File: src/rtl/window_sad_fetch.sv
// window_sad_fetch: walks the 16 words of a frame window against the template and accumulates one SAD per window.
// Reads have one cycle of latency, so the accumulator runs one cycle behind the read strobe.
module window_sad_fetch #(
    parameter int NUM_WORDS = 16,
    parameter int STRIDE = 4,
    localparam int IW = $clog2(NUM_WORDS)
) (
    input  logic          Clk,
    input  logic          Reset,
    input  logic          start_valid,
    output logic          start_ready,
    input  logic [31:0]   target_window,
    output logic          frame_rd_en,
    output logic [31:0]   frame_addr,
    input  logic [31:0]   frame_rd_data,
    output logic [IW-1:0] tmpl_addr,
    input  logic [31:0]   tmpl_rd_data,
    output logic [31:0]   sad,
    output logic          sad_valid,
    input  logic          sad_ready
);
    typedef enum logic [1:0] {IDLE, FETCH, DRAIN, DONE} state_t;
    state_t state, state_n;
    logic [IW-1:0] idx;
    logic [31:0] base, acc, mag;
    logic [32:0] diff;
    logic rd_q, accept;
    assign accept = start_valid && start_ready;
    assign diff = {frame_rd_data[31], frame_rd_data} - {tmpl_rd_data[31], tmpl_rd_data};
    assign mag = diff[32] ? ~diff[31:0] + 32'd1 : diff[31:0];
    assign start_ready = state == IDLE;
    assign frame_rd_en = state == FETCH;
    assign frame_addr = frame_rd_en ? base + 32'(STRIDE) * 32'(idx) : 32'd0;
    assign tmpl_addr = frame_rd_en ? idx : '0;
    assign sad_valid = state == DONE;
    // acc is frozen in DONE (no read precedes it), so it can drive sad directly
    assign sad = sad_valid ? acc : 32'd0;
    always_comb begin
        state_n = state;
        case (state)
            IDLE:  state_n = start_valid ? FETCH : IDLE;
            FETCH: state_n = idx == IW'(NUM_WORDS - 1) ? DRAIN : FETCH;
            DRAIN: state_n = DONE;
            DONE:  state_n = sad_ready ? IDLE : DONE;
            default: state_n = IDLE;
        endcase
    end
    always_ff @(posedge Clk) begin
        if (Reset) begin
            state <= IDLE;
            idx <= '0;
            acc <= '0;
            base <= '0;
            rd_q <= 1'b0;
        end else begin
            state <= state_n;
            rd_q <= frame_rd_en;
            if (frame_rd_en) idx <= idx + 1'b1;
            if (rd_q) acc <= acc + mag;
            if (accept) begin
                base <= target_window;
                acc <= '0;
                idx <= '0;
            end
        end
    end
endmodule

File: config.mk
export PLATFORM = asap7
export DESIGN_NAME = window_sad_fetch
export DESIGN_NICKNAME = d
export VERILOG_FILES = /design/src/rtl/window_sad_fetch.sv
export SDC_FILE = /design/constraint.sdc
export NUM_CORES = 1
export LEC_CHECK = 0
export BUFFER_PORTS_ARGS = -buffer_cell BUFx2_ASAP7_75t_R
export CELL_PAD_IN_SITES_DETAIL_PLACEMENT = 0
export CELL_PAD_IN_SITES_GLOBAL_PLACEMENT = 1
export CORE_MARGIN = 0.5
export CORE_UTILIZATION = 50
export CORNER = BC
export CTS_CLUSTER_SIZE = 14
export DETAILED_ROUTE_END_ITERATION = 16
export PLACE_DENSITY = 0.92
export SLEW_MARGIN = 10
export SYNTH_ARGS = -nofsm -noshare
export SYNTH_HDL_FRONTEND = slang
export SYNTH_SLANG_ARGS = --single-unit
File: constraint.sdc
# times in ps, capacitances in fF
create_clock -name Clk -period 1684 [get_ports Clk]
set_input_delay 84.2 -clock Clk [delete_from_list [all_inputs] [get_ports Clk]]
set_output_delay 84.2 -clock Clk [all_outputs]
set_load 2 [all_outputs]
==> results.yml, run 1 <==
critical_path:
  required_ps: 1730
  reg2reg_to: "acc[30]$_SDFFE_PP0P_"
  crit_start: "tmpl_rd_data[0]"
  start_kind: "primary input"
  worstSetupEndpointType: "register"
  crit_type: "in2reg"
  r2r-start: "acc[0]$_SDFFE_PP0P_"
  r2r_cells: 16
  critPathArrivalTime_ps: 854
  crit_fanout: 55
  cp-endpoint: "acc[30]$_SDFFE_PP0P_"
  r2r_setup_slack_ps: 1271
routing:
  vias_per_cell: 7.93
  drc: 0
  vias: 12900
  drt-total-wl_mm: 3.23
  wl_per_cell_um: 1.99
  first_pass_iters: 4
  drt-initial-drc-count: 357
  drtAntennaViolNets: 0
yosys:
  synthTopCellsByCount: "111 x NAND2x1, 106 x AND2x2, 104 x XNOR2x2, 96 x AND3x1, 84 x INVx1"
  ys_seq_area_share_pct: 12.9
  netlist-cell-type-count: 43
  yosys.area_share.simple_pct: 35.2
  synthAdderAreaFrac_pct: 3.14
  synthFlopType: "DFFHQNx1"
  synth_area_leaders: "DFFHQNx1 13%, XNOR2x2 10%, NAND2x1 6.1%, AND2x2 5.8%, OA211x2 5.5%"
  netlist_area_um2: 160
  synth_cells: 1368
  synth_compound_area_share_pct: 29.0
  synth_comb_area_leader: "simple AND/OR/NAND/NOR gates"
  synth_warnings: 1
  synth_top_area_cell: "DFFHQNx1"
  syn_area_per_cell_um2: 0.117
  synth_most_common_cell: "NAND2x1"
  synth-async-reset-ratio_pct: 0
  syn_nets: 1474
  synth_xor_area_share_pct: 14.4
  synth_top_area_share_pct: 12.9
  synth_seq_cells: 71
grt:
  grt_pass1_wl_mm: 5.26
  grt_max_degree: 64
  grt_pass1_vias: 11400
  top_usage_layer: "M2"
  grt_remaining_overflow: 0
  grt.total_usage_pct: 10.7
  use_m2_pct: 28.3
  grt_util_m3_pct: 20.5
  grt_use_m4_pct: 1.34
sta:
  skew_ps: 3.23
  setup_viol: 0
  fmax_ghz: 1.24
  final-max-slew-violation-count: 0
  period_share_pct: 48.0
  fin_crit_ps: 808
  tns_ps: 0
  finalWorstSetupSlack_ps: 876
  grt_setup_unrepaired: "no"
  timing.slew.headroom_pct: 36.5
  hold_violations: 0
  max_slew.worst_pin.slew_ps: 203
cells_and_area:
  fin_cells: 1625
  drive_above_1_share_pct: 45.1
  fin_util_pct: 54.7
  finalNetCount: 1594
  antennaDiodeCount: 0
  fillCellCount: 1739
  area_growth_pct: 8.48
clocking:
  postCtsHoldBufs: 0
  clkTransAtPathRegs_ps: 17
  cts_buffer_depth: 2
  cts_buffers: 9
  clock_latency_ps: 48
  clock_sinks: 71
  postCtsSetupBuffers: 0
  ctsHtreeMaxLevel: 3
  cts_tree: "done"
  cts_resized: 0
  clockRootBuffer: "BUFx4"
status:
  status: "finished, final reports clean"
flow_run:
  drv_cap: 0
worst_hold_path:
  hold_path.class: "reg2reg"
  min_from: "idx[2]$_SDFFE_PP0P_"
floorplan:
  coreArea_um2: 318
  die_y_um: 18.9
  die-area_um2: 357
  num_io_pins: 171
  start_util_pct: 50.4
  dieWidth_um: 18.9
  rows: 66
placement:
  dp_hpwl_mm: 2.65
  post-place-cells: 1609
  gp_congestion: 0.575
  pre_cts_ws_ps: 846
  io_buffers: 170
power_and_ir_drop:
  vdd.ir_drop.worst_mv: 0.568
  p_leak_nw: 118
  fin_total_pwr_uw: 342
  power_density_nw_per_um2: 1970
[per-layer routing]
layer / vias up / wire (um)
M7: - / 0
M6: 0 / 0
M5: 0 / 57
M4: 83 / 298
M3: 723 / 1500
M2: 6881 / 1370
M1: 5194 / -
[through the flow]
step	hold slack, ps	cell area (um2)
2_1_floorplan	47.8	160
3_3_place_gp	49.3	172
3_5_place_dp	49.8	172
4_1_cts	49.8	174
5_1_grt	48.6	174
6_report	49.8	174
[worst min path at each step]
stage                           to  slack [ps]  cells past startpoint
4_1_cts        state[0]$_SDFF_PP0_          50                      2
3_3_place_gp   idx[2]$_SDFFE_PP0P_          49                      2
2_1_floorplan  idx[2]$_SDFFE_PP0P_          48                      2
3_5_place_dp   idx[2]$_SDFFE_PP0P_          50                      2
6_report       idx[2]$_SDFFE_PP0P_          50                      2
5_1_grt        state[0]$_SDFF_PP0_          49                      2
[critical path, stage by stage]
cell     delay, ps
BUFx2           15
INVx1           10
OA31x2          22
OR3x1           28
AO21x1          26
AO21x1          45
AO221x1         40
AO21x1          23
AND3x1          14
NOR2x1           8
MAJx2           19
FAx1            12
BUFx3           38
INVx1          115
AND3x1          44
NOR2x1          15
MAJx2           23
AO21x1          17
OA211x2         25
OA31x2          21
OA211x2         26
OA21x2          21
OA31x2          21
OR3x1           29
AND5x1          23
OR4x1           27
OR3x1           19
[cell type report]
type                            instances  area [um2]  share of cell area, %
Clock inverter                          3       0.277                  0.160
Multi-Input combinational cell       1147         131                   75.3
Timing Repair Buffer                  172        12.6                   7.24
Tap cell                              132        3.85                   2.22
Sequential cell                        71        20.7                   11.9
Inverter                               87        3.85                   2.22
Clock buffer                           13        1.57                  0.907
[flip-flops by register name, summed over array words and instances, names as in the netlist]
name	count
idx	4
rd_q	1
base	32
state	2
acc	32
[placed cells by master (no fill, tap or decap), types with 70 or more instances in the layout]
master	netlist	final
AND3x1	96	96
AND2x2	106	106
OR3x1	83	83
DFFHQNx1	71	70
BUFx2	59	171
OA211x2	75	75
XNOR2x2	104	104
AO21x1	82	82
NAND2x1	111	110
INVx1	84	84
[kinds of logic after synthesis]
family,after synthesis
simple gates,606
buf+inv,150
xor+xnor,143
compound gates,363
fa+ha+maj,35
flops,71
[where the power goes]
part	total (mW)	switching [mW]	internal, mW
clock network	0.0482	0.0241	0.0241
registers	0.0759	0.00665	0.0692
logic	0.218	0.108	0.110
Note: power is estimated with default switching activity, not from simulation.
==> run 2: changes to the inputs <==
--- a/config.mk
+++ b/config.mk
@@ -5,15 +5,16 @@
 export SDC_FILE = /design/constraint.sdc
 export NUM_CORES = 1
 export LEC_CHECK = 0
+export ABC_AREA = 1
 export BUFFER_PORTS_ARGS = -buffer_cell BUFx2_ASAP7_75t_R
 export CELL_PAD_IN_SITES_DETAIL_PLACEMENT = 0
 export CELL_PAD_IN_SITES_GLOBAL_PLACEMENT = 1
 export CORE_MARGIN = 0.5
-export CORE_UTILIZATION = 50
+export CORE_UTILIZATION = 46
 export CORNER = BC
 export CTS_CLUSTER_SIZE = 14
 export DETAILED_ROUTE_END_ITERATION = 16
-export PLACE_DENSITY = 0.92
+export PLACE_DENSITY = 0.87
 export SLEW_MARGIN = 10
 export SYNTH_ARGS = -nofsm -noshare
 export SYNTH_HDL_FRONTEND = slang
==> constraint.sdc (replaced) <==
# times in ps, capacitances in fF
create_clock -name Clk -period 817 [get_ports Clk]
set_input_delay 40.85 -clock Clk [delete_from_list [all_inputs] [get_ports Clk]]
set_output_delay 40.85 -clock Clk [all_outputs]
set_load 2 [all_outputs]
==> results.yml, run 2 <==
clocking:
  cts_resized: 0
  ctsHtreeMaxLevel: 3
  cts_buffers: 9
  cts_tree: "done"
  clockRootBuffer: "BUFx4"
  cts_buffer_depth: 2
  clock_sinks: 71
  postCtsSetupBuffers: 0
  clkTransAtPathRegs_ps: 21
  clock_latency_ps: 50
  postCtsHoldBufs: 0
yosys:
  synth_warnings: 1
  synth-async-reset-ratio_pct: 0
  syn_nets: 1575
  synth_cells: 1469
  synth_most_common_cell: "INVx1"
  synth_top_area_share_pct: 13.1
  synth_seq_cells: 71
  synth_top_area_cell: "DFFHQNx1"
  synthTopCellsByCount: "224 x INVx1, 190 x NAND2x1, 154 x NOR2x1, 144 x AOI21x1, 129 x OA21x2"
  netlist_area_um2: 158
  synth_area_leaders: "DFFHQNx1 13%, AOI21x1 11%, NAND2x1 11%, OAI21x1 9.4%, NOR2x1 8.5%"
  syn_area_per_cell_um2: 0.108
  synth_compound_area_share_pct: 31.2
  netlist-cell-type-count: 37
  synthFlopType: "DFFHQNx1"
  ys_seq_area_share_pct: 13.1
  yosys.area_share.simple_pct: 33.9
  synthAdderAreaFrac_pct: 1.69
  synth_comb_area_leader: "simple AND/OR/NAND/NOR gates"
  synth_xor_area_share_pct: 11.8
floorplan:
  num_io_pins: 171
  die-area_um2: 382
  dieWidth_um: 19.5
  coreArea_um2: 339
  rows: 68
  die_y_um: 19.5
  start_util_pct: 46.7
sta:
  fin_crit_ps: 616
  hold_violations: 0
  setup_viol: 0
  skew_ps: 4.34
  tns_ps: 0
  timing.slew.headroom_pct: 30.6
  grt_setup_unrepaired: "no"
  final-max-slew-violation-count: 0
  max_slew.worst_pin.slew_ps: 222
  fmax_ghz: 1.62
  period_share_pct: 75.5
grt:
  grt_remaining_overflow: 0
  grt.total_usage_pct: 9.93
  grt_pass1_wl_mm: 5.06
  grt_max_degree: 38
  grt_pass1_vias: 11100
worst_hold_path:
  hold_path.class: "in2reg"
cells_and_area:
  mostFrequentLayoutCell: "INVx1"
  final_cell_mix: "224 x INVx1, 190 x NAND2x1, 170 x BUFx2"
  design_area_um2: 174
  drive_above_1_share_pct: 36.0
  fin_cells: 1763
  multiInputGateArea_um2: 124
  ff_latch_area_um2: 20.7
  reg_top3: "acc x32, base x32, idx x4"
  finalNetCount: 1728
  area_growth_pct: 10.3
  antennaDiodeCount: 0
  fin_util_pct: 51.5
  fillCellCount: 1861
routing:
  drtAntennaViolNets: 0
  vias: 11900
  drt-initial-drc-count: 181
  wl_per_cell_um: 1.74
  first_pass_iters: 4
  drt-total-wl_mm: 3.07
  vias_per_cell: 6.74
  drc: 0
placement:
  post-place-cells: 1747
  io_buffers: 170
  gp_congestion: 0.575
  postPlaceCellArea_um2: 172
  dp_hpwl_mm: 2.65
power_and_ir_drop:
  fin_total_pwr_uw: 732
  power_density_nw_per_um2: 4190
  p_leak_nw: 116
  switching_power_uw: 350
  cellInternalPower_uw: 381
  vdd.ir_drop.worst_mv: 1.27
  swShare_pct: 47.8
  power.share.clock_pct: 14.7
  power_frac_seq_pct: 20.4
  combPwrFrac_pct: 64.9
critical_path:
  worstSetupEndpointType: "primary output"
  required_ps: 776
  crit_path_frequent_cell: "AND3x1"
  start_kind: "register"
  crit_slowest_cell: "DFFHQNx1"
  critPathArrivalTime_ps: 576
  cp_slowest_stage_delay_ps: 46
  worstPathCellList: "INVx1, NAND2x1, FAx1, FAx1, FAx1, AND2x2, AND3x1, NAND2x1, NOR2x1, NAND2x1, NOR2x1, AND3x1, AND3x1, AND3x1, AND3x1, AND3x1, AND2x2, AND3x1, AND3x1, NAND2x1, NOR2x1, AO21x1, NOR2x1, BUFx2"
  crit_type: "reg2out"
  crit_fanout: 5
status:
  status: "finished, final reports clean"
flow_run:
  drv_cap: 0
## run 2: changes by cell type after synthesis, moves of 35 or more
cell	before	now
OAI21x1	42	127
AND3x1	96	39
NOR2x1	59	154
AOI21x1	19	144
AO21x1	82	41
XNOR2x2	104	41
OA21x2	31	129
NAND2x1	111	190
INVx1	84	224
OR3x1	83	0
OA211x2	75	3
OR2x2	41	6
## run 2: cell families after synthesis
| logic type | count (synthesis) |
|---|---|
| simple gates | 548 |
| compound gates | 448 |
| buf+inv | 269 |
| xor+xnor | 116 |
| flops | 71 |
| fa+ha+maj | 17 |
## run 2: cell type report
type                       instances  area share [%]
multi-input combinational       1129            71.2
tap                              136            2.27
clock inverter                     6           0.468
timing repair buffer             172            7.20
sequential                        71            11.9
inverter                         239            6.17
clock buffer                      10           0.777
## run 2: routing by layer
layer / up-vias / wire [um] / track usage (%) / share of wire (%)
M1: 4982 / - / - / -
M2: 6314 / 1300 / 24.6 / 42
M3: 513 / 1470 / 20.0 / 48
M4: 68 / 244 / 1.73 / 8.0
M5: 0 / 54 / 1.69 / 1.8
M6: 0 / 0 / 0 / 0
M7: - / 0 / 0 / 0
## run 2: power groups by stage
stage | combinational, mW | sequential (mW) | clock (mW)
2_1_floorplan | 0.428 | 0.153 | 0
3_3_place_gp | 0.472 | 0.155 | 0
3_5_place_dp | 0.476 | 0.155 | 0
4_1_cts | 0.476 | 0.150 | 0.109
5_1_grt | 0.496 | 0.150 | 0.113
6_report | 0.475 | 0.150 | 0.107
## run 2: final timing paths
kind | from | end | slack, ps | cells past startpoint
setup / recovery | idx[0]$_SDFFE_PP0P_ | frame_addr[30] | 201 | 24
hold / removal | target_window[31] | base[31]$_SDFFE_PP0P_ | 4 | 2
setup reg to reg | state[1]$_SDFF_PP0_ | state[0]$_SDFF_PP0_ | 448 | 4
hold reg to reg | idx[2]$_SDFFE_PP0P_ | idx[2]$_SDFFE_PP0P_ | 40 | 1
## run 2: metrics by stage
stage | hold slack [ps] | setup slack [ps]
2_1_floorplan | 39.1 | 296
3_3_place_gp | 40.2 | 226
3_5_place_dp | 40.1 | 216
4_1_cts | 2.68 | 200
5_1_grt | 1.22 | 175
6_report | 3.93 | 201
## run 2: worst max-delay path: cells and delay by family, from the launching register on
kind | cells | cell delay (ps)
AND/OR/NAND/NOR | 18 | 350
adder cells (fa/ha/maj) | 3 | 78
flip-flops | 1 | 46
buffers and inverters | 2 | 33
AO/OA/AOI/OAI | 1 | 16
==> run 3: changes to the inputs <==
--- a/config.mk
+++ b/config.mk
@@ -10,11 +10,11 @@
 export CELL_PAD_IN_SITES_DETAIL_PLACEMENT = 0
 export CELL_PAD_IN_SITES_GLOBAL_PLACEMENT = 1
 export CORE_MARGIN = 0.5
-export CORE_UTILIZATION = 46
+export CORE_UTILIZATION = 41
 export CORNER = BC
 export CTS_CLUSTER_SIZE = 14
 export DETAILED_ROUTE_END_ITERATION = 16
-export PLACE_DENSITY = 0.87
+export PLACE_DENSITY = 0.83
 export SLEW_MARGIN = 10
 export SYNTH_ARGS = -nofsm -noshare
 export SYNTH_HDL_FRONTEND = slang
==> constraint.sdc (replaced) <==
# times in ps, capacitances in fF
create_clock -name Clk -period 550 [get_ports Clk]
set_input_delay 27.5 -clock Clk [delete_from_list [all_inputs] [get_ports Clk]]
set_output_delay 27.5 -clock Clk [all_outputs]
set_load 2 [all_outputs]
==> results.yml, run 3 (same netlist as run 2, synthesis figures left out) <==
clocking:
  clockRootBuffer: "BUFx4"
  ctsHtreeMaxLevel: 3
  cts_tree: "done"
  cts_buffer_depth: 2
  clock_sinks: 71
  cts_buffers: 9
  clock_latency_ps: 49
  clkTransAtPathRegs_ps: 19
cells_and_area:
  mostFrequentLayoutCell: "INVx1"
  finalNetCount: 1787
  fin_util_pct: 47.5
  reg_top3: "acc x32, base x32, idx x4"
  area_growth_pct: 14.3
  final_cell_mix: "222 x INVx1, 201 x BUFx2, 188 x NAND2x1"
  drive_above_1_share_pct: 38.7
  antennaDiodeCount: 0
routing:
  drt-initial-drc-count: 115
  dr_wl_m3_mm: 1.57
  vias_per_cell: 6.61
  vias: 12100
  wl_m4_um: 221
  drtAntennaViolNets: 0
  first_pass_iters: 3
  wl_m2_mm: 1.39
  wl_per_cell_um: 1.77
  drt-total-wl_mm: 3.23
  drc: 0
placement:
  gp_congestion: 0.571
  dp_hpwl_mm: 2.76
  io_buffers: 170
sta:
  timing.slew.headroom_pct: 44.1
  final-max-slew-violation-count: 0
  fin_crit_ps: 543
  grt_setup_unrepaired: "yes"
  hold_violations: 0
  tns_ps: 0
  setup_viol: 0
  skew_ps: 3.10
  max_slew.worst_pin.slew_ps: 179
  period_share_pct: 98.7
  fmax_ghz: 1.84
floorplan:
  die-area_um2: 426
  coreArea_um2: 381
  dieWidth_um: 20.6
  start_util_pct: 41.5
  rows: 72
  die_y_um: 20.6
  num_io_pins: 171
critical_path:
  crit_type: "reg2out"
  critPathArrivalTime_ps: 515
  worstSetupEndpointType: "primary output"
  crit_fanout: 4
  start_kind: "register"
  required_ps: 523
power_and_ir_drop:
  fin_total_pwr_mw: 1.15
  p_leak_nw: 122
  vdd.ir_drop.worst_mv: 1.87
  power_density_nw_per_um2: 6380
flow_run:
  drv_cap: 0
worst_hold_path:
  hold_path.class: "in2reg"
grt:
  grt_max_degree: 38
  grt_pass1_wl_mm: 5.29
  grt.total_usage_pct: 9.25
  grt_pass1_vias: 11300
  grt_remaining_overflow: 0
status:
  status: "finished, final reports clean"
[run 3: cell count changes in the layout (fill, tap and decap cells not counted), sizes merged]
| cell | delta |
|---|---|
| INV | -3 |
| BUF | +63 |
| CKINVDC | -1 |
[run 3: repair_timing]
item | 4_1_cts | 5_1_grt
hold buffers | 34 | 0
endpoints found under the hold margin | 34 | 0
gates resized for setup | 8 | 8
cloned | 0 | 0
setup buffers | 7 | 9
pin swaps | 10 | 8
setup endpoints to repair | 5 | 3
[run 3: layout make-up]
| class | instances | area (um2) |
|---|---|---|
| well taps | 144 | 4.20 |
| fillers | 1990 | 200 |
| repair buffers | 231 | 17.4 |
| multi-input cells | 1129 | 125 |
| inverters | 239 | 10.8 |
| flip-flops and latches | 71 | 20.7 |
| clock buffers | 14 | 2.58 |
| clock inverters | 2 | 0.219 |
[run 3: critical path, stage by stage (launching register included)]
cell      delay [ps]
DFFHQNx1          43
INVx2             12
NAND2x2            8
FAx1              24
FAx1              27
FAx1              31
AND2x2            25
AND3x4            21
NAND2x2            8
NOR2x1            11
NAND2x1           11
NOR2x1            12
AND3x1            22
AND3x2            23
AND3x4            22
AND3x4            21
AND3x4            20
AND2x4            14
AND3x1            20
AND3x1            23
NAND2x1           12
NOR2x1            12
AO21x1            17
NOR2x1             8
BUFx3             15
[run 3: power breakdown]
part,internal [mW],switching (mW),leakage [nW]
logic,0.292,0.429,108
registers,0.211,0.00967,11.5
clock network,0.131,0.0825,2.55
[run 3: final timing paths]
check	from	to	slack, ps	depth (start not counted)
setup / recovery	idx[0]$_SDFFE_PP0P_	frame_addr[30]	7	24
hold / removal	target_window[1]	base[1]$_SDFFE_PP0P_	3	3
setup reg to reg	acc[0]$_SDFFE_PP0P_	acc[24]$_SDFFE_PP0P_	214	17
hold reg to reg	idx[2]$_SDFFE_PP0P_	idx[2]$_SDFFE_PP0P_	41	1
[run 3: per-layer routing]
| layer | up-vias | track usage (%) | part of all wire [%] |
|---|---|---|---|
| M1 | 5101 | - | - |
| M7 | - | 0 | 0 |
| M6 | 0 | 0 | 0 |
| M5 | 0 | 1.55 | 1.7 |
| M2 | 6429 | 23.0 | 43 |
| M3 | 486 | 18.7 | 49 |
| M4 | 77 | 1.44 | 6.8 |
[run 3: per-stage QoR]
stage	area, um2	std cells	worst slack, ps	hold slack [ps]
after floorplan	158	1469	42.0	33.1
final	181	1830	7.05	3.37
after global placement	173	1764	12.9	40.3
after global routing	181	1830	-14.3	0.0992
after detailed placement	173	1764	9.68	40.5
after CTS	180	1821	0.373	1.83
